`config.mk`:
```
export PLATFORM = asap7
export DESIGN_NAME = pipelined_cla_adder
export DESIGN_NICKNAME = d
export VERILOG_FILES = /design/src/rtl/cla_pkg.sv /design/src/rtl/cla_slice.sv /design/src/rtl/pipelined_cla_adder.sv
export SDC_FILE = /design/constraint.sdc
export NUM_CORES = 1
export LEC_CHECK = 0
export BUFFER_PORTS_ARGS = -buffer_cell BUFx2_ASAP7_75t_R
export CAP_MARGIN = 20
export CELL_PAD_IN_SITES_DETAIL_PLACEMENT = 1
export CELL_PAD_IN_SITES_GLOBAL_PLACEMENT = 2
export CORE_MARGIN = 1.5
export CORE_UTILIZATION = 38
export CORNER = BC
export CTS_CLUSTER_DIAMETER = 10
export DETAILED_ROUTE_END_ITERATION = 7
export PLACE_DENSITY_LB_ADDON = 0.1
export SLEW_MARGIN = 20
export SYNTH_ARGS = -nofsm -noshare
export SYNTH_HDL_FRONTEND = slang
export SYNTH_HIERARCHICAL = 1
export SYNTH_MINIMUM_KEEP_SIZE = 0
export SYNTH_SLANG_ARGS = --single-unit
```
`constraint.sdc`:
```
# times in ps, capacitances in fF
create_clock -name clk -period 420 [get_ports clk]
set_input_delay 63 -clock clk [delete_from_list [all_inputs] [get_ports clk]]
set_output_delay 63 -clock clk [all_outputs]
set_load 0.5 [all_outputs]
```
`src/rtl/cla_pkg.sv`:
```
// Shared helpers for the pipelined carry-lookahead adder: group lookahead
// function and derived-geometry helpers.
package cla_pkg;

  localparam int MAX_BLOCK = 16;

  typedef struct packed {
    logic                 g;
    logic                 p;
    logic [MAX_BLOCK-1:0] sum;
  } grp_t;

  // Group generate/propagate plus sum for the low n bits.
  function automatic grp_t cla_group(input logic [MAX_BLOCK-1:0] a,
                                     input logic [MAX_BLOCK-1:0] b,
                                     input logic c,
                                     input int n);
    grp_t r;
    logic cc;
    r   = '0;
    r.p = 1'b1;
    cc  = c;
    for (int i = 0; i < MAX_BLOCK; i++) begin
      if (i < n) begin
        r.sum[i] = a[i] ^ b[i] ^ cc;
        cc       = (a[i] & b[i]) | ((a[i] ^ b[i]) & cc);
        r.g      = (a[i] & b[i]) | ((a[i] ^ b[i]) & r.g);
        r.p      = r.p & (a[i] ^ b[i]);
      end
    end
    return r;
  endfunction

  function automatic int slice_w(input int width, input int stages);
    return width / stages;
  endfunction

  function automatic int groups(input int sw, input int block);
    return sw / block;
  endfunction

endpackage

```
`src/rtl/cla_slice.sv`:
```
// Combinational SW-bit carry-lookahead slice: BLOCK-bit groups joined by a
// group-level lookahead carry chain.
module cla_slice
  import cla_pkg::*;
#(
  parameter int SW    = 16,
  parameter int BLOCK = 4
) (
  input  logic [SW-1:0] a,
  input  logic [SW-1:0] b,
  input  logic          cin,
  output logic [SW-1:0] sum,
  output logic          cout,
  output logic          c_top
);

  localparam int GROUPS = groups(SW, BLOCK);

  logic [GROUPS:0] gc;

  always_comb begin
    grp_t                 r_gp;
    grp_t                 r_sum;
    logic [MAX_BLOCK-1:0] ea;
    logic [MAX_BLOCK-1:0] eb;
    gc    = '0;
    sum   = '0;
    gc[0] = cin;
    for (int g = 0; g < GROUPS; g++) begin
      ea = '0;
      eb = '0;
      ea[BLOCK-1:0] = a[g*BLOCK +: BLOCK];
      eb[BLOCK-1:0] = b[g*BLOCK +: BLOCK];
      // G/P do not depend on the incoming carry, so the group carries resolve first.
      r_gp      = cla_group(ea, eb, 1'b0, BLOCK);
      gc[g+1]   = r_gp.g | (r_gp.p & gc[g]);
      r_sum     = cla_group(ea, eb, gc[g], BLOCK);
      sum[g*BLOCK +: BLOCK] = r_sum.sum[BLOCK-1:0];
    end
  end

  assign cout  = gc[GROUPS];
  // Carry into the top bit recovered from its sum bit.
  assign c_top = sum[SW-1] ^ a[SW-1] ^ b[SW-1];

endmodule

```
`src/rtl/pipelined_cla_adder.sv`:
```
// Pipelined CLA adder/subtractor: STAGES registered slices, carry crossing
// slice boundaries through registers, valid/ready on both sides.
module pipelined_cla_adder
  import cla_pkg::*;
#(
  parameter int WIDTH  = 32,
  parameter int BLOCK  = 4,
  parameter int STAGES = 2
) (
  input  logic             clk,
  input  logic             rst,
  input  logic             in_valid,
  output logic             in_ready,
  input  logic [WIDTH-1:0] a,
  input  logic [WIDTH-1:0] b,
  input  logic             cin,
  input  logic             sub,
  output logic             out_valid,
  input  logic             out_ready,
  output logic [WIDTH-1:0] sum,
  output logic             cout,
  output logic             ovf
);

  localparam int SW = slice_w(WIDTH, STAGES);

  if (WIDTH % (BLOCK * STAGES) != 0) begin : g_bad_geometry
    $fatal(1, "WIDTH must be a multiple of BLOCK*STAGES");
  end
  if (BLOCK > MAX_BLOCK) begin : g_bad_block
    $fatal(1, "BLOCK exceeds MAX_BLOCK");
  end

  typedef struct packed {
    logic [WIDTH-1:0] a;
    logic [WIDTH-1:0] b;
    logic [WIDTH-1:0] sum;
    logic             carry;
    logic             msbc;
  } pay_t;

  // Handshake: a beat moves into stage k when adv[k]; adv ripples back from
  // the output so a stage frees up in the same cycle its occupant leaves.
  logic [STAGES-1:0] v;
  logic [STAGES-1:0] adv;

  always_comb begin
    adv = '0;
    adv[STAGES-1] = !v[STAGES-1] || out_ready;
    for (int k = STAGES - 2; k >= 0; k--) begin
      adv[k] = !v[k] || adv[k+1];
    end
  end

  assign in_ready = adv[0] && !rst;

  for (genvar k = 0; k < STAGES; k++) begin : g_stage
    pay_t        src;
    pay_t        nxt;
    pay_t        pq;
    logic        vin;
    logic        vq;
    logic [SW-1:0] s_sum;
    logic        s_cout;
    logic        s_ctop;

    if (k == 0) begin : g_head
      // Subtraction folds in here: invert B and the carry-in once at entry.
      assign src = '{a: a, b: b ^ {WIDTH{sub}}, sum: '0, carry: cin ^ sub, msbc: 1'b0};
      assign vin = in_valid;
    end else begin : g_body
      assign src = g_stage[k-1].pq;
      assign vin = v[k-1];
    end

    cla_slice #(.SW(SW), .BLOCK(BLOCK)) u_slice (
      .a    (src.a[k*SW +: SW]),
      .b    (src.b[k*SW +: SW]),
      .cin  (src.carry),
      .sum  (s_sum),
      .cout (s_cout),
      .c_top(s_ctop)
    );

    always_comb begin
      nxt                  = src;
      nxt.sum[k*SW +: SW]  = s_sum;
      nxt.carry            = s_cout;
      nxt.msbc             = s_ctop;
    end

    always_ff @(posedge clk or posedge rst) begin
      if (rst) begin
        vq <= 1'b0;
        pq <= '0;
      end else if (adv[k]) begin
        vq <= vin;
        pq <= nxt;
      end
    end

    assign v[k] = vq;
  end

  assign out_valid = v[STAGES-1];
  assign sum       = g_stage[STAGES-1].pq.sum;
  assign cout      = g_stage[STAGES-1].pq.carry;
  assign ovf       = g_stage[STAGES-1].pq.msbc ^ g_stage[STAGES-1].pq.carry;

endmodule

```
`asap7_excerpts/config.mk`:
```
# Some lines of asap7/config.mk
# The design's config.mk overrides what is set with ?=.
export DONT_USE_CELLS          = *x1p*_ASAP7* *xp*_ASAP7*
export DONT_USE_CELLS          += SDF* ICG*
export IO_PLACER_H             ?= M4
export IO_PLACER_V             ?= M5
export MIN_ROUTING_LAYER       ?= M2
export MIN_CLK_ROUTING_LAYER   ?= M4
export MAX_ROUTING_LAYER       ?= M7
```
`asap7_excerpts/tech.lef`:
```
# Some lines of asap7/lef/asap7_tech_1x_201209.lef
LAYER M1
  TYPE ROUTING ;
  DIRECTION VERTICAL ;
  PITCH 0.036 ;
  WIDTH 0.018 ;
END M1
LAYER M2
  TYPE ROUTING ;
  DIRECTION HORIZONTAL ;
  WIDTH 0.018 ;
  PITCH 0.045 0.036 ;
END M2
LAYER M3
  TYPE ROUTING ;
  DIRECTION VERTICAL ;
  PITCH 0.036 ;
  WIDTH 0.018 ;
END M3
LAYER M4
  TYPE ROUTING ;
  DIRECTION HORIZONTAL ;
  PITCH 0.048 ;
  WIDTH 0.024 ;
END M4
LAYER M5
  TYPE ROUTING ;
  DIRECTION VERTICAL ;
  PITCH 0.048 ;
  WIDTH 0.024 ;
END M5
LAYER M6
  TYPE ROUTING ;
  DIRECTION HORIZONTAL ;
  PITCH 0.064 ;
  WIDTH 0.032 ;
END M6
LAYER M7
  TYPE ROUTING ;
  DIRECTION VERTICAL ;
  PITCH 0.064 ;
  WIDTH 0.032 ;
  TYPE ROUTING ;
  DIRECTION VERTICAL ;
END M7
# Some lines of asap7/lef/asap7sc7p5t_28_R_1x_220121a.lef
SITE asap7sc7p5t
  CLASS CORE ;
  SIZE 0.054 BY 0.270 ;
END asap7sc7p5t
```
`asap7_excerpts/setRC.tcl`:
```
# Some lines of asap7/setRC.tcl
# Resistance in kohm and capacitance in fF, per um of wire. Final timing uses extracted values instead.
set_layer_rc -layer M2 -resistance 4.62311E-02 -capacitance 1.84542E-01
set_layer_rc -layer M3 -resistance 3.63251E-02 -capacitance 1.53955E-01
set_layer_rc -layer M4 -resistance 2.03083E-02 -capacitance 1.89434E-01
set_layer_rc -layer M5 -resistance 1.93005E-02 -capacitance 1.71593E-01
set_layer_rc -layer M6 -resistance 1.18619E-02 -capacitance 1.76146E-01
set_layer_rc -layer M7 -resistance 1.25311E-02 -capacitance 1.47030E-01
set_wire_rc -signal -resistance 3.23151E-02 -capacitance 1.73323E-01
set_wire_rc -clock -resistance 5.13971E-02 -capacitance 1.44549E-01
```
`asap7_excerpts/cells.lib`:
```
/* Parts of the Liberty data used for synthesis and timing (excerpt, values as in the source). It
   holds, for a selection of cell families, the type with the most instances after synthesis (run
   1). It also covers part of the worst setup path after synthesis (run 1). Some of that path's arcs
   have their delay table, with only the index points near the path's slews and loads. Where several
   tables fit an arc's edges, the slowest sets its delay; tables that set no delay on this path are
   left out. The other tables are samples, cut to their first index points. All files have the units
   and conditions of the first. Other cells, attributes and tables are omitted. */
/* asap7/lib/NLDM/asap7sc7p5t_AO_RVT_FF_nldm_211120.lib.gz */
library (asap7sc7p5t_AO_RVT_FF_nldm_211120) {
  delay_model : table_lookup;
  capacitive_load_unit (1,ff);
  leakage_power_unit : "1pW";
  time_unit : "1ps";
  voltage_unit : "1V";
  nom_temperature : 0;
  nom_voltage : 0.77;
  operating_conditions (PVT_0P77V_0C) {
    process : 1;
    temperature : 0;
    voltage : 0.77;
  }
  lu_table_template (delay_template_7x7_x1) {
    variable_1 : input_net_transition;
    variable_2 : total_output_net_capacitance;
  }
  cell (AO22x2_ASAP7_75t_R) {
    area : 0.1458;
    pin (Y) {
      direction : output;
      function : "(A1 * A2) + (B1 * B2)";
      max_capacitance : 92.16;
      timing () {
        related_pin : "B2";
        timing_sense : positive_unate;
        timing_type : combinational;
        when : "(!A1 * A2 * B1)";
        cell_fall (delay_template_7x7_x1) {
          index_1 ("10, 20");
          index_2 ("1.44, 2.88");
          values ( \
            "19.6707, 22.0174", \
            "22.593, 25.0841" \
          );
        }
      }
    }
    pin (A1) {
      direction : input;
      capacitance : 0.572704;
      rise_capacitance : 0.572704;
      fall_capacitance : 0.572347;
    }
    pin (A2) {
      direction : input;
      capacitance : 0.622443;
      rise_capacitance : 0.615006;
      fall_capacitance : 0.622443;
    }
    pin (B1) {
      direction : input;
      capacitance : 0.609381;
      rise_capacitance : 0.609381;
      fall_capacitance : 0.601837;
    }
    pin (B2) {
      direction : input;
      capacitance : 0.648766;
      rise_capacitance : 0.648766;
      fall_capacitance : 0.64873;
    }
  }
}
/* asap7/lib/NLDM/asap7sc7p5t_INVBUF_RVT_FF_nldm_220122.lib.gz */
library (asap7sc7p5t_INVBUF_RVT_FF_nldm_211120) {
  lu_table_template (delay_template_7x7_x1) {
    variable_1 : input_net_transition;
    variable_2 : total_output_net_capacitance;
  }
  power_lut_template (power_template_7x7_x1) {
    variable_1 : input_transition_time;
    variable_2 : total_output_net_capacitance;
  }
  cell (BUFx4f_ASAP7_75t_R) {
    area : 0.11664;
    pin (Y) {
      direction : output;
      function : "A";
      max_capacitance : 184.32;
      timing () {
        related_pin : "A";
        timing_sense : positive_unate;
        timing_type : combinational;
        cell_rise (delay_template_7x7_x1) {
          index_1 ("5, 10");
          index_2 ("2.88, 5.76");
          values ( \
            "12.3425, 14.6753", \
            "13.8758, 16.171" \
          );
        }
      }
    }
    pin (A) {
      direction : input;
      capacitance : 1.08995;
      rise_capacitance : 1.08995;
      fall_capacitance : 1.08939;
    }
  }
  cell (INVx1_ASAP7_75t_R) {
    area : 0.04374;
    leakage_power () {
      value : 32.6162;
    }
    pin (Y) {
      direction : output;
      function : "!A";
      max_capacitance : 46.08;
      timing () {
        related_pin : "A";
        timing_sense : negative_unate;
        timing_type : combinational;
        cell_fall (delay_template_7x7_x1) {
          index_1 ("5, 10, 20, 40");
          index_2 ("0.72, 1.44, 2.88, 5.76");
          values ( \
            "4.69356, 6.37879, 9.72935, 16.3992", \
            "5.91043, 7.93671, 11.3697, 17.9746", \
            "7.4414, 10.1602, 14.3589, 21.2492", \
            "9.35102, 13.0167, 18.6943, 27.2499" \
          );
        }
      }
      internal_power () {
        related_pin : "A";
        rise_power (power_template_7x7_x1) {
          index_1 ("5, 10, 20");
          index_2 ("0.72, 1.44");
          values ( \
            "0.156114, 0.160783", \
            "0.150311, 0.153121", \
            "0.152338, 0.153436" \
          );
        }
      }
    }
    pin (A) {
      direction : input;
      capacitance : 0.683716;
      rise_capacitance : 0.683678;
      fall_capacitance : 0.683716;
    }
  }
}
/* asap7/lib/NLDM/asap7sc7p5t_OA_RVT_FF_nldm_211120.lib.gz */
library (asap7sc7p5t_OA_RVT_FF_nldm_211120) {
  lu_table_template (delay_template_7x7_x1) {
    variable_1 : input_net_transition;
    variable_2 : total_output_net_capacitance;
  }
  cell (OAI21x1_ASAP7_75t_R) {
    area : 0.11664;
    leakage_power () {
      value : 91.5746;
    }
    pin (Y) {
      direction : output;
      function : "(!A1 * !A2) + (!B)";
      max_capacitance : 46.08;
      timing () {
        related_pin : "A1";
        timing_sense : negative_unate;
        timing_type : combinational;
        cell_rise (delay_template_7x7_x1) {
          index_1 ("5, 10");
          index_2 ("0.72, 1.44, 2.88");
          values ( \
            "7.6241, 9.54004, 13.247", \
            "9.12952, 11.0154, 14.7337" \
          );
        }
      }
    }
    pin (A1) {
      direction : input;
      capacitance : 1.23921;
      rise_capacitance : 1.23921;
      fall_capacitance : 1.22492;
    }
    pin (A2) {
      direction : input;
      capacitance : 1.07892;
      rise_capacitance : 1.07761;
      fall_capacitance : 1.07892;
    }
    pin (B) {
      direction : input;
      capacitance : 1.37889;
      rise_capacitance : 1.37827;
      fall_capacitance : 1.37889;
    }
  }
}
/* asap7/lib/NLDM/asap7sc7p5t_SIMPLE_RVT_FF_nldm_211120.lib.gz */
library (asap7sc7p5t_SIMPLE_RVT_FF_nldm_250407) {
  lu_table_template (delay_template_7x7) {
    variable_1 : input_net_transition;
    variable_2 : total_output_net_capacitance;
  }
  cell (FAx1_ASAP7_75t_R) {
    area : 0.20412;
    pin (CON) {
      direction : output;
      function : "(!A * !B) + (!A * !CI) + (!B * !CI)";
      max_capacitance : 46.08;
      timing () {
        related_pin : "CI";
        timing_sense : negative_unate;
        timing_type : combinational;
        when : "(!A * B)";
        cell_rise (delay_template_7x7) {
          index_1 ("5, 10, 20, 40");
          index_2 ("0.72, 1.44, 2.88, 5.76");
          values ( \
            "13.4748, 17.357, 24.9282, 39.8634", \
            "14.9002, 18.8075, 26.4331, 41.4159", \
            "17.9819, 21.8717, 29.5052, 44.5427", \
            "23.0376, 27.7676, 35.8551, 50.8996" \
          );
        }
      }
    }
    pin (SN) {
      direction : output;
      function : "(A * B * !CI) + (A * !B * CI) + (!A * B * CI) + (!A * !B * !CI)";
      max_capacitance : 46.08;
    }
    pin (A) {
      direction : input;
      capacitance : 2.04328;
      rise_capacitance : 2.04328;
      fall_capacitance : 2.0414;
    }
    pin (B) {
      direction : input;
      capacitance : 2.24198;
      rise_capacitance : 2.23871;
      fall_capacitance : 2.24198;
    }
    pin (CI) {
      direction : input;
      capacitance : 1.65129;
      rise_capacitance : 1.64904;
      fall_capacitance : 1.65129;
    }
  }
  cell (OR3x1_ASAP7_75t_R) {
    area : 0.08748;
    pin (Y) {
      direction : output;
      function : "(A) + (B) + (C)";
      max_capacitance : 46.08;
      timing () {
        related_pin : "C";
        timing_sense : positive_unate;
        timing_type : combinational;
        cell_fall (delay_template_7x7) {
          index_1 ("5, 10, 20");
          index_2 ("0.72, 1.44");
          values ( \
            "19.7481, 22.3152", \
            "20.6325, 23.1986", \
            "22.3352, 24.8895" \
          );
        }
      }
    }
    pin (A) {
      direction : input;
      capacitance : 0.653695;
      rise_capacitance : 0.653695;
      fall_capacitance : 0.652467;
    }
    pin (B) {
      direction : input;
      capacitance : 0.613187;
      rise_capacitance : 0.60146;
      fall_capacitance : 0.613187;
    }
    pin (C) {
      direction : input;
      capacitance : 0.646268;
      rise_capacitance : 0.633163;
      fall_capacitance : 0.646268;
    }
  }
  cell (XNOR2x2_ASAP7_75t_R) {
    area : 0.16038;
    pin (Y) {
      direction : output;
      function : "(A * B) + (!A * !B)";
      max_capacitance : 92.16;
      timing () {
        related_pin : "A";
        timing_sense : non_unate;
        timing_type : combinational;
        cell_rise (delay_template_7x7) {
          index_1 ("20, 40");
          index_2 ("1.44, 2.88");
          values ( \
            "23.9129, 26.1828", \
            "26.8231, 29.0927" \
          );
        }
      }
    }
    pin (A) {
      direction : input;
      capacitance : 1.08224;
      rise_capacitance : 1.07583;
      fall_capacitance : 1.08224;
    }
    pin (B) {
      direction : input;
      capacitance : 1.01434;
      rise_capacitance : 1.01434;
      fall_capacitance : 0.918217;
    }
  }
}
/* asap7/lib/NLDM/asap7sc7p5t_SEQ_RVT_FF_nldm_220123.lib */
library (asap7sc7p5t_SEQ_RVT_FF_nldm_220123) {
  power_lut_template (passive_power_template_7x1) {
    variable_1 : input_transition_time;
  }
  cell (DFFASRHQNx1_ASAP7_75t_R) {
    area : 0.37908;
    leakage_power () {
      value : 190.671;
    }
    pin (QN) {
      direction : output;
      function : "IQN";
      max_capacitance : 46.08;
    }
    pin (CLK) {
      direction : input;
      capacitance : 0.503152;
      rise_capacitance : 0.503152;
      fall_capacitance : 0.502958;
      internal_power () {
        when : "(!D * !RESETN * !SETN * !QN)";
        rise_power (passive_power_template_7x1) {
          index_1 ("5, 10, 20");
          values ( \
            "0.3345, 0.32966, 0.324972" \
          );
        }
      }
    }
    pin (D) {
      direction : input;
      capacitance : 0.623429;
      rise_capacitance : 0.623429;
      fall_capacitance : 0.620511;
    }
    pin (RESETN) {
      direction : input;
      capacitance : 0.802909;
      rise_capacitance : 0.802909;
      fall_capacitance : 0.800303;
    }
    pin (SETN) {
      direction : input;
      capacitance : 1.16446;
      rise_capacitance : 1.16211;
      fall_capacitance : 1.16446;
    }
    ff (IQN,IQNN) {
      clear : "!SETN";
      clocked_on : "CLK";
      next_state : "!D";
      preset : "!RESETN";
    }
  }
}
```
[Word level (Yosys, flattened, before mapping)]
Index checks and enable logic that the tools add are counted.
Word-level totals
  bits in registers: 117
  latch bits: 0
  memory bits (writable): 0
  ROM bits: 0
  bits of input ports: 70
  output and inout port bits: 36
  memories kept: 0
Cells by class
  add/subtract/negate cells: 0
  multipliers: 0
  divide/modulo/power cells: 0
  order comparisons: 0
  equality and inequality tests: 0
  shift-type cells: 0
  muxes and demuxes: 0
  bitwise logic cells: 237
  reduce and logical (&&, ||, !) cells: 6
Operators with widths (count)
  $and A1 B1 Y1: 112
  $xor A1 B1 Y1: 68
  $or A1 B1 Y1: 56
  $xor A32 B32 Y32: 1
  $logic_not A1 Y1: 3
  $logic_or A1 B1 Y1: 2
  $logic_and A1 B1 Y1: 1

[Depth between registers and ports, before layout]
Gate-level depths: netlist (run 1).
  depth after elaboration: 21
  depth in mapped cells: 16
  depth with buffers taken out: 14

[Modules after synthesis]
The synthesis (run 1) kept the hierarchy.
Modules (own cells, without submodules)
  pipelined_cla_adder: times used 1, cells an instance 462, area an instance 67.258 um2
  cla_slice: times used 2, cells an instance 83, area an instance 9.477 um2

[Worst setup path before layout (run 1)]
OpenSTA, ideal clock, no wires.
  path type: input port to flip-flop
  start: input port sub
  end: register g_stage[0].pq[17] (netlist name)
  arrival: 337.0 ps
  data required time: 404.8 ps
  setup slack: 67.8 ps
  stages on the path: 16
  path buffers: 2
  cell sequence: BUFx4f -> BUFx3 -> XOR2x2 -> AO22x2 -> OR3x1 -> AND4x2 -> AO21x2 -> AO21x2 -> FAx1 -> INVx1 -> FAx1 -> INVx1 -> FAx1 -> XNOR2x2 -> INVx1 -> OAI21x1
RTL lines
  start, declared: line pipelined_cla_adder.sv:17  | input logic sub,
  end signal, assigned: line pipelined_cla_adder.sv:98  | pq <= nxt;
  end, declared: line pipelined_cla_adder.sv:60  | pay_t pq;

[Cells and area after synthesis (run 1), for the excerpt's cell types]
Instances and area
  INVx1: count 144, area 6.299 um2
  DFFASRHQNx1: count 85, area 32.222 um2
  OAI21x1: count 52, area 6.065 um2
  XNOR2x2: count 30, area 4.811 um2
  FAx1: count 24, area 4.899 um2
  BUFx4f: count 5, area 0.583 um2
  OR3x1: count 4, area 0.350 um2
  AO22x2: count 2, area 0.292 um2
  types not in the excerpt (26): count 282, area 30.691 um2
  all cells: count 628, area 86.212 um2

[Slew, load and delay along the worst setup path after synthesis (run 1)]
OpenSTA, ideal clock, no wires.
Launch
  path type: input port to flip-flop
  input arrival: 63.0 ps
Arc by arc
  BUFx4f: pins A to Y, edge in and out rise to rise, input transition 0.0 ps, load 5.07 fF, cell delay 12.6 ps, output arrival 75.6 ps
  BUFx3: pins A to Y, edge in and out rise to rise, input transition 10.7 ps, load 9.60 fF, cell delay 21.4 ps, output arrival 97.0 ps
  XOR2x2: pins A to Y, edge in and out rise to fall, input transition 22.2 ps, load 3.50 fF, cell delay 27.5 ps, output arrival 124.6 ps
  AO22x2: pins B2 to Y, edge in and out fall to fall, input transition 13.7 ps, load 1.29 fF, cell delay 20.5 ps, output arrival 145.1 ps
  OR3x1: pins C to Y, edge in and out fall to fall, input transition 8.1 ps, load 0.62 fF, cell delay 19.9 ps, output arrival 165.0 ps
  AND4x2: pins D to Y, edge in and out fall to fall, input transition 8.0 ps, load 2.26 fF, cell delay 16.0 ps, output arrival 180.9 ps
  AO21x2: pins A1 to Y, edge in and out fall to fall, input transition 8.8 ps, load 2.88 fF, cell delay 21.0 ps, output arrival 201.9 ps
  AO21x2: pins A1 to Y, edge in and out fall to fall, input transition 11.7 ps, load 1.65 fF, cell delay 19.8 ps, output arrival 221.7 ps
  FAx1: pins CI to CON, edge in and out fall to rise, input transition 8.7 ps, load 0.68 fF, cell delay 14.3 ps, output arrival 236.0 ps
  INVx1: pins A to Y, edge in and out rise to fall, input transition 25.6 ps, load 1.65 fF, cell delay 11.6 ps, output arrival 247.7 ps
  FAx1: pins CI to CON, edge in and out fall to rise, input transition 14.2 ps, load 0.68 fF, cell delay 16.0 ps, output arrival 263.7 ps
  INVx1: pins A to Y, edge in and out rise to fall, input transition 25.6 ps, load 1.65 fF, cell delay 11.6 ps, output arrival 275.3 ps
  FAx1: pins CI to CON, edge in and out fall to rise, input transition 14.2 ps, load 1.76 fF, cell delay 21.8 ps, output arrival 297.1 ps
  XNOR2x2: pins A to Y, edge in and out rise to rise, input transition 36.1 ps, load 0.68 fF, cell delay 25.1 ps, output arrival 322.1 ps
  INVx1: pins A to Y, edge in and out rise to fall, input transition 7.2 ps, load 1.22 fF, cell delay 6.5 ps, output arrival 328.7 ps
  OAI21x1: pins A1 to Y, edge in and out fall to rise, input transition 8.1 ps, load 0.62 fF, cell delay 8.3 ps, output arrival 337.0 ps
At the end point
  arrival: 337.0 ps
  data required time: 404.8 ps
  setup slack: 67.8 ps

==> results.txt, run 1 <==
- The flow ran to the end, and the final reports show no timing, DRC or antenna violations.
- In the routed design, unresolved DRC markers number 0.
- The worst setup path is captured at a flip-flop.
- Critical path buffer and inverter count: 4
* # rows: 55
* Maximum operating frequency: 3160 MHz
- Std-Cell Core Area: 222.9 µm²
- After layout, the worst path uses 75.35% of the clock period.
- Post-route total power: 1.112 mW
* Post-CTS setup buffer count: 0
- Clock skew on the completed layout was measured at 3.663 ps.
- Via count of the first global-routing pass: 5901
- Worst skew pair latency: 49 ps
- Slowest stage cell, crit path: XOR2x2
* Root buffer cell: BUFx4
- Area of all placed cells without fillers: 96.37 µm²
- Entering global routing, the biggest net connects 87 pins.
- Fill cell total of the finished layout: 1442
- Counting I/O delays and the setup requirement, the final critical path takes 316.5 ps.
- STA classifies the critical path startpoint as a primary input.
- The die is 18.06 µm wide.
* Antenna diodes: 0
- Maxcap violations: 0
* Worst Max-Slew Pin Slew: 169.5 ps
* Full die area: 326.1 µm²
* CP peak stage delay: 36 ps
- The die is 18.06 µm tall.
- Leaving out fill and tap cells, the most frequent cells in the layout are 142 x INVx1, 106 x BUFx2, 85 x DFFASRHQNx1, 85 x TIEHIx1, 52 x OAI21x1.
* Worst slew margin: 47.02%
- Initial core utilization: 38.65%
- For this design, the CTS-stage hold fixing added 0 buffers.
- For this run the aggregate overflow at the end of global routing stands at 0.
* Number of CTS-inserted buffers: 9
- Clock sink count: 85
* DR vias/cell: 6.458
* HPWL after DPL: 1.371 mm
* ANT nets after route: 0
* Critical Path Fanout Max: 14
- Post-Synthesis Cells: 627
- For the final routed database, the setup TNS stands at 0 ps.
* Max-slew violation count: 0
- Worst setup slack after placement: 53.10 ps
- Averaged over all synthesized cells, the footprint is 0.1374 µm².
* 1st-pass router iterations: 3
- Among cell families on the critical path, the largest total delay comes from compound AO/OA/AOI/OAI gates.
- The first global-routing pass estimated 3.053 mm of wire.
- Once placement finished, the instance area stood at 94.78 µm².
- The tightest min-delay check is of the in2reg type.
* Worst IR Drop VDD: 2.239 mV
* Clock tree from TritonCTS: built
- Number of buffers on the longest clock path: 2
- The final layout contains routed wiring with a total length of 1.885 mm.
- Buffers on Ports: 105
- At the worst endpoint, the arrival time is 351 ps.
- The worst path meets setup with 103.5 ps of slack.
* Final hold violation count: 0
- Across every metal layer, demand over resource in global routing totals 7.180%.
- Post-cts sizing count: 0
- For the worst setup path, the data required time is 454 ps.
- Vias: 5683
- Unrepaired setup endpoints after global routing: no
* Post-layout nets: 859
- Clock Pin Slew Worst Setup and Hold Paths: 22 ps
- I/O pins: 106
* Final setup fails: 0
* Post-DR wirelength/cell: 2.142 µm
- List of cells traversed by the critical path: BUFx2, XOR2x2, AO22x2, OR3x1, AND4x2, AO21x2, AO21x2, FAx1, INVx1, FAx1, INVx1, FAx1, XNOR2x2, INVx1, OAI21x1
* Category of the critical setup timing path: in2reg
- Power density over the cells: 11540 nW/µm²
- Cells with a size suffix above 1 make up 33.25% of the layout.
* Synth warnings: 34
* Most common library cell in the layout ignoring fill and taps: INVx1
- Cell leakage power: 46.42 nW
- Relative to the synthesized area, the layout overhead comes to 11.84%.
- At the end of routability-driven placement, the weighted congestion stood at 0.5300.
* Area of the mapped netlist: 86.17 µm²
* H-tree levels: 3
- Initial detailed-routing violation count: 101
[report_power, final]
| part | internal [mW] | switching, mW | total [mW] |
|---|---|---|---|
| logic | 0.260 | 0.245 | 0.505 |
| registers | 0.377 | 0.0424 | 0.419 |
| clock network | 0.0725 | 0.115 | 0.188 |
[routing by layer]
layer / GRT usage (%) / wire length [µm] / vias up
M3: 14.88 / 929 / 206
M1: - / - / 2141
M4: 1.837 / 101 / 67
M2: 15.99 / 780 / 3269
M6: 0 / 0 / 0
M5: 2.252 / 74 / 0
M7: 0 / 0 / -
[sequential cells by signal (all words and copies together), names as in the netlist]
register and cells:
sum 32, g_stage.pq 50, cout 1, g_stage.vq 1, out_valid 1
[stage by stage]
step	utilization (%)	cells	hold WS [ps]
global route	43.23	880	19.88
CTS	43.23	880	19.57
detailed placement	42.52	864	39.47
global placement	42.52	864	39.26
floorplan	-	711	38.00
finish	43.23	880	21.73
[cell type report]
class | instances | area, µm² | share of cell area, %
tie | 85 | 3.718 | 3.858
tap | 110 | 3.208 | 3.328
multi-input combinational | 329 | 40.93 | 42.47
clock buffer | 11 | 1.166 | 1.210
sequential | 85 | 32.22 | 33.43
inverter | 143 | 6.269 | 6.505
clock inverter | 5 | 0.4228 | 0.4387
timing repair buffer | 112 | 8.442 | 8.759
[final timing paths]
check                                  start  slack, ps           endpoint  depth (start not counted)
setup / recovery                         sub        104  g_stage[0].pq[17]                         15
hold / removal                         a[26]         22  g_stage[0].pq[92]                          3
setup reg to reg           g_stage[0].pq[51]        106            sum[31]                         14
hold reg to reg                      sum[15]         39            sum[15]                          1
max in group asynchronous                rst        305   g_stage[0].pq[7]                          3
min in group asynchronous                rst         23  g_stage[0].pq[56]                          2
[tightest hold or removal path: cells and delay by family]
kind,cells,cell delay (ps)
compound gates,1,6
buf+inv,2,16
Note: power is estimated with default switching activity, not from simulation.
==> run 2, diff against run 1 <==
Clock period 420 ps to 320 ps, I/O delays scaled along.
==> run 2 against run 1 <==
Net effect:
- design area is 1.8% higher
- first-iteration DRC count grew 78%
- largest power group unchanged
- hold slack lost 14 ps
- clock power increased by 44%
- sequential share of layout area fell by 0.61 points
- global-route usage shrank 0.091 points
- via count increased by 1.1%
- register-to-register slack lost 94 ps
- clock skew decreased by 0.59 ps
- non-clock buffer count is 17 higher
- clock-buffer cell count grew 1
- utilization increased by 0.80 points
==> results.txt, run 2 (synthesis results as in run 1) <==
- Final setup fails: 0
- Synthesis-to-layout area growth: 13.91%
* R2R Setup Slk: 12 ps
* Critical Path Fanout Max: 3
- Of the available clock period, the critical path in the final layout requires 96.34%.
* Routability cong.: 0.5496
- The clock reaches the later pin of the worst-skew pair after 49 ps.
- The startpoint identified for the worst register-to-register timing path is g_stage[0].pq[82].
- The floorplan has 55 rows.
* Root buffer cell: BUFx4
- Counting along the longest clock path gives a buffer depth of 2.
- Via count of the first global-routing pass: 5714
* Max-slew violation count: 0
* Initial detailed-routing violation count: 180
* Category of the worst setup path capture point: flip-flop
- The number of hold buffers added after CTS was 0.
- Gr ovfl total: 0
* Kind of path behind the tightest hold check: in2reg
- After the flow finishes, the layout carries non-filler instances totaling 895.
* Category of cells accounting for the largest share of critical-path delay: compound AO/OA/AOI/OAI gates
- Across the run, the number of max-cap violations was 0.
- On the final layout, the worst clock skew is 3.075 ps.
* Routed wire length: 1.859 mm
- Data arrival at the endpoint of the critical path: 344 ps
- Vias: 5746
- The first detailed-routing pass took 3 iterations.
* Clock sink count: 85
- The most critical setup path has its endpoint at sum[30].
- Measured in cells, the most critical reg-to-reg path has a length of 14.
- Post-layout nets: 876
- Worst slew margin: 55.40%
- After detailed routing, the average wire length per cell comes to 2.077 µm.
* Fin Hold WS: 8.165 ps
- In this run the standard cell core region covers 222.9 µm².
* HPWL after DPL: 1.421 mm
- DR vias/cell: 6.420
- Final hold violation count: 0
- VDD sags by at most 3.855 mV.
* Clock Pin Slew Worst Setup and Hold Paths: 20 ps
- From bottom edge to top edge, the die measures 18.06 µm.
- For this design the static power due to leakage is 47.92 nW.
- In the routed design, unresolved DRC markers number 0.
- For this run, the top clock speed supported by timing is 3244 MHz.
- Entering global routing, the biggest net connects 87 pins.
- Clock tree synthesis inserted a total of 9 buffers.
* Final total negative setup slack: 0 ps
* Total stage count of the critical path: 14
- The first global-routing pass estimated 3.018 mm of wire.
* Top library cells by usage in the layout, fill and taps aside: 133 x INVx1, 105 x BUFx2, 85 x DFFASRHQNx1, 85 x TIEHIx1, 52 x OAI21x1
- The library cell used most frequently in the layout, excluding fill and tap cells, is INVx1.
- The die covers 326.1 µm².
- In this run the tool buffered the top-level ports with 105 buffer cells.
* Antenna diodes: 0
- Slowest stage cell, crit path: DFFASRHQNx1
* Clock tree from TritonCTS: built
* Power density over the cells: 15300 nW/µm²
- In this run the critical register-to-register path is captured at sum[30].
- Worst Max-Slew Pin Slew: 142.7 ps
- Initial core utilization: 38.65%
- The smallest clock period supported by the final layout is computed as 308.3 ps.
* Share of post-route cells with drive strength above 1: 35.67%
- Number of flip-flops in the largest register: 50
* Critical path data required time: 355 ps
- More flip-flops sit in one register than any other, and that register is g_stage.pq.
* I/O pins: 106
- List of cells traversed by the critical path: INVx2, AO22x2, OR3x1, AND4x2, AO21x2, AO21x2, FAx1, INVx1, FAx1, INVx1, FAx1, INVx1, OA21x2, AO21x1
- The flow ran to the end, and the final reports show no timing, DRC or antenna violations.
* Startpoint of the most critical setup path: g_stage[0].pq[82]
- Category of the critical setup timing path: reg2reg
- ANT nets after route: 0
- Critical path buffer and inverter count: 4
- In the global route stage, overall resource usage came out at 7.089%.
- DP Cell Count: 877
* Die width: 18.06 µm
* Startpoint type of the worst setup path: flip-flop
* CP peak stage delay: 47 ps
- H-tree levels: 3
-- run 2: cell count changes in the layout (fill, tap and decap cells not counted), sizes merged --
cell / previous run / this run
BUF: 123 / 141
INV: 148 / 145
-- run 2: worst min path at each step --
stage / cells after the start / end / startpoint / slack [ps]
2_1_floorplan: 1 / sum[15] / sum[15] / 38
3_3_place_gp: 1 / sum[3] / sum[3] / 39
3_5_place_dp: 1 / sum[12] / sum[12] / 39
4_1_cts: 3 / g_stage[0].pq[85] / a[19] / 6
5_1_grt: 3 / g_stage[0].pq[85] / a[19] / 4
6_report: 3 / g_stage[0].pq[85] / a[19] / 8
-- run 2: metrics by stage --
stage	instance area (µm²)	utilization [%]	setup WS [ps]	total power, mW
2_1_floorplan	90.18	-	-1.641	1.156
3_3_place_gp	95.94	43.03	-12.02	1.234
3_5_place_dp	95.94	43.03	-19.37	1.244
4_1_cts	97.69	43.82	4.398	1.507
5_1_grt	98.15	44.03	-0.7926	1.567
6_report	98.15	44.03	11.71	1.502
-- run 2: cell type report --
| type | count | area (µm²) |
|---|---|---|
| multi-input cells | 329 | 40.93 |
| repair buffers | 129 | 9.929 |
| clock buffers | 12 | 1.560 |
| well taps | 110 | 3.208 |
| fillers | 1477 | 124.8 |
| flip-flops and latches | 85 | 32.22 |
| inverters | 143 | 6.401 |
| tie cells | 85 | 3.718 |
| clock inverters | 2 | 0.1895 |
-- run 2: tightest hold or removal path, cell delays in order --
cell and delay [ps]:
BUFx2 10, INVx1 6, OAI21x1 6
-- run 2: per-layer routing --
layer	track usage [%]	part of all wire [%]	routed length, µm
M2	17.71	45	843
M3	13.17	45	845
M4	2.113	5.7	106
M5	1.806	3.4	64
M6	0	0	0
M7	0	0	0
-- run 2: repair_timing --
item	4_1_cts	5_1_grt
hold endpoints to repair	0	0
setup buffers	0	4
endpoints found under the setup margin	0	2
resized for setup	0	8
-- run 2: report_power, final --
part | switching (mW) | internal (mW)
logic | 0.325 | 0.354
registers | 0.0581 | 0.494
clock network | 0.142 | 0.128
total | 0.525 | 0.976
==> run 3, diff against run 2 <==
Clock period 320 ps to 340 ps, I/O delays scaled along.
==> run 3 against run 2 <==
Net effect:
- first-iteration DRC count fell by 60%
- non-clock buffer count down 12
- critical endpoint is now sum[31]
- sequential cell count unchanged
- largest power group unchanged
- combinational power is 8.2% lower
- die area stayed put
==> results.txt, run 3 (synthesis results as in run 1) <==
* DR vias/cell: 6.541
- HPWL after DPL: 1.414 mm
- Outcome: finished clean
* Routability cong.: 0.5414
* Clock Pin Slew Worst Setup and Hold Paths: 22 ps
- Before antenna repair, the detailed router went through 3 iterations.
- In this run the post-CTS setup repair buffer count came out at 0.
* Fill cell total of the finished layout: 1482
- The worst setup path is of the reg2reg kind.
- At the pin with the least slew margin, the transition time is 139.1 ps.
- Busiest layer in global routing: M2
- Number of flip-flops in the largest register: 50
- Die width: 18.06 µm
- The area growth from synthesis to layout is 12.27%.
- The initialized floorplan defines 55 standard-cell rows.
- The number of buffers and inverters on the critical path is 3.
* Final total negative setup slack: 0 ps
* Kind of path behind the tightest hold check: in2reg
- For this block, the via count after detailed routing is 5789.
* Die H: 18.06 µm
* Post-cts sizing count: 0
- M4 track utilization from global routing: 2.149%
- First-pass GRT wire length: 3.010 mm
* Antenna diodes: 0
- Power density over the cells: 14240 nW/µm²
* Category of cells accounting for the largest share of critical-path delay: compound AO/OA/AOI/OAI gates
* CP peak stage delay: 45 ps
- In this run the deepest clock path goes through 2 buffers.
- Data arrival at the endpoint of the critical path: 352 ps
* Most common library cell in the layout ignoring fill and taps: INVx1
* Worst clock skew: 4.385 ps
- List of cells traversed by the critical path: INVx1, AO22x2, OR3x1, AND4x2, AO21x2, AO21x2, FAx1, INVx1, FAx1, INVx1, FAx1, XNOR2x2, OA21x2, AO21x1
* Final setup fails: 0
- TritonCTS built the clock tree.
* GRT Util Overall: 7.078%
- Cell leakage power: 46.68 nW
* Std-Cell Core Area: 222.9 µm²
* Util after Layout: 43.39%
- The clock tree synthesis step divided the H-tree into 3 levels.
- Area taken by flip-flops and latches: 32.22 µm²
- Summed over all layers, the global routing overflow is 0.
* Post-DR wirelength/cell: 2.116 µm
* Via count of the first global-routing pass: 5890
- Post-route fraction of the period consumed by the critical path: 93.18%
- Once the floorplan was initialized, standard cells occupied 38.65% of the core.
- Max-slew violation count: 0
* Clock sink count: 85
- Worst IR Drop VDD: 3.214 mV
- Post-route total power: 1.378 mW
* Root buffer cell: BUFx4
- In this run the worst path has a maximum fanout of 3.
- Share of post-route cells with drive strength above 1: 33.68%
- Multi-input combinational cell area: 40.93 µm²
* Initial detailed-routing violation count: 72
- For this design the top-level I/O count stands at 106.
* Largest register by flop count: g_stage.pq
- The count of nets left with antenna violations once routing finished came out at 0.
- Critical path data required time: 376 ps
* Largest net degree at the start of global routing: 51
* Min cycle time layout: 316.8 ps
* Number of CTS-inserted buffers: 9
* DRC violation count after routing: 0
* Maxcap violations: 0
- Global routing consumed, on the M3 layer, 14.27% of the routing resources.
- Unrepaired setup endpoints after global routing: no
- Final hold violation count: 0
* Category of the worst setup path capture point: flip-flop
- Buffers on Ports: 105
* Maximum operating frequency: 3157 MHz
- Number of buffers added to fix hold violations after cts: 0
* Full die area: 326.1 µm²
* Post-layout nets: 864
* Top library cells by usage in the layout, fill and taps aside: 142 x INVx1, 106 x BUFx2, 85 x DFFASRHQNx1, 85 x TIEHIx1, 52 x OAI21x1
* Routed wire length: 1.873 mm
- Slowest stage cell, crit path: DFFASRHQNx1
* Worst skew pair latency: 50 ps
- M2 usage: 16.06%
- Startpoint type of the worst setup path: flip-flop
- The worst pin sits at a relative slew slack of 56.54%.
==> run 3: cell type report <==
type	instances	share of cell area, %
Inverter	143	6.481
Clock buffer	11	1.266
Clock inverter	5	0.4220
Multi-Input combinational cell	329	42.31
Tap cell	110	3.316
Tie cell	85	3.843
Timing Repair Buffer	117	9.058
Sequential cell	85	33.31
==> run 3: power by group <==
part,total (mW),switching [mW],leakage (nW),internal (mW)
combinational,0.623,0.301,35.4,0.322
sequential,0.519,0.0539,10.0,0.465
clock,0.235,0.140,1.25,0.0958
total,1.38,0.494,46.7,0.883
==> run 3: routing by layer <==
metal  routed length [µm]  up-vias  share of wire (%)
M1                      -     2151                  -
M2                    772     3347                 41
M3                    909      218                 49
M4                    113       73                6.0
M5                     77        0                4.1
M6                      0        0                  0
M7                      0        -                  0
==> run 3: worst reg2reg max path, stage delays in order (launching register included) <==
cell,delay [ps]
DFFASRHQNx1,45
INVx1,16
AO22x2,24
OR3x1,20
AND4x2,17
AO21x2,24
AO21x2,23
FAx1,16
INVx1,13
FAx1,17
INVx1,13
FAx1,23
XNOR2x2,26
OA21x2,15
AO21x1,12
==> run 3: path summary, 6_finish.rpt <==
path / from / end / slack [ps] / cells past startpoint
max in group asynchronous: rst / sum[6] / 231 / 3
setup reg to reg: g_stage[0].pq[83] / sum[31] / 23 / 14
setup / recovery: g_stage[0].pq[83] / sum[31] / 23 / 14
hold / removal: a[26] / g_stage[0].pq[92] / 11 / 3
hold reg to reg: sum[13] / sum[13] / 39 / 1
min in group asynchronous: rst / g_stage[0].pq[59] / 32 / 2
==> run 3: through the flow <==
step	hold slack [ps]	std cells	setup slack, ps	instance area (µm²)
floorplan	38.00	711	4.508	89.84
global placement	39.22	869	7.179	95.11
detailed placement	39.50	869	1.559	95.11
CTS	8.423	885	22.74	96.74
global route	8.075	885	12.59	96.74
finish	10.67	885	23.19	96.74
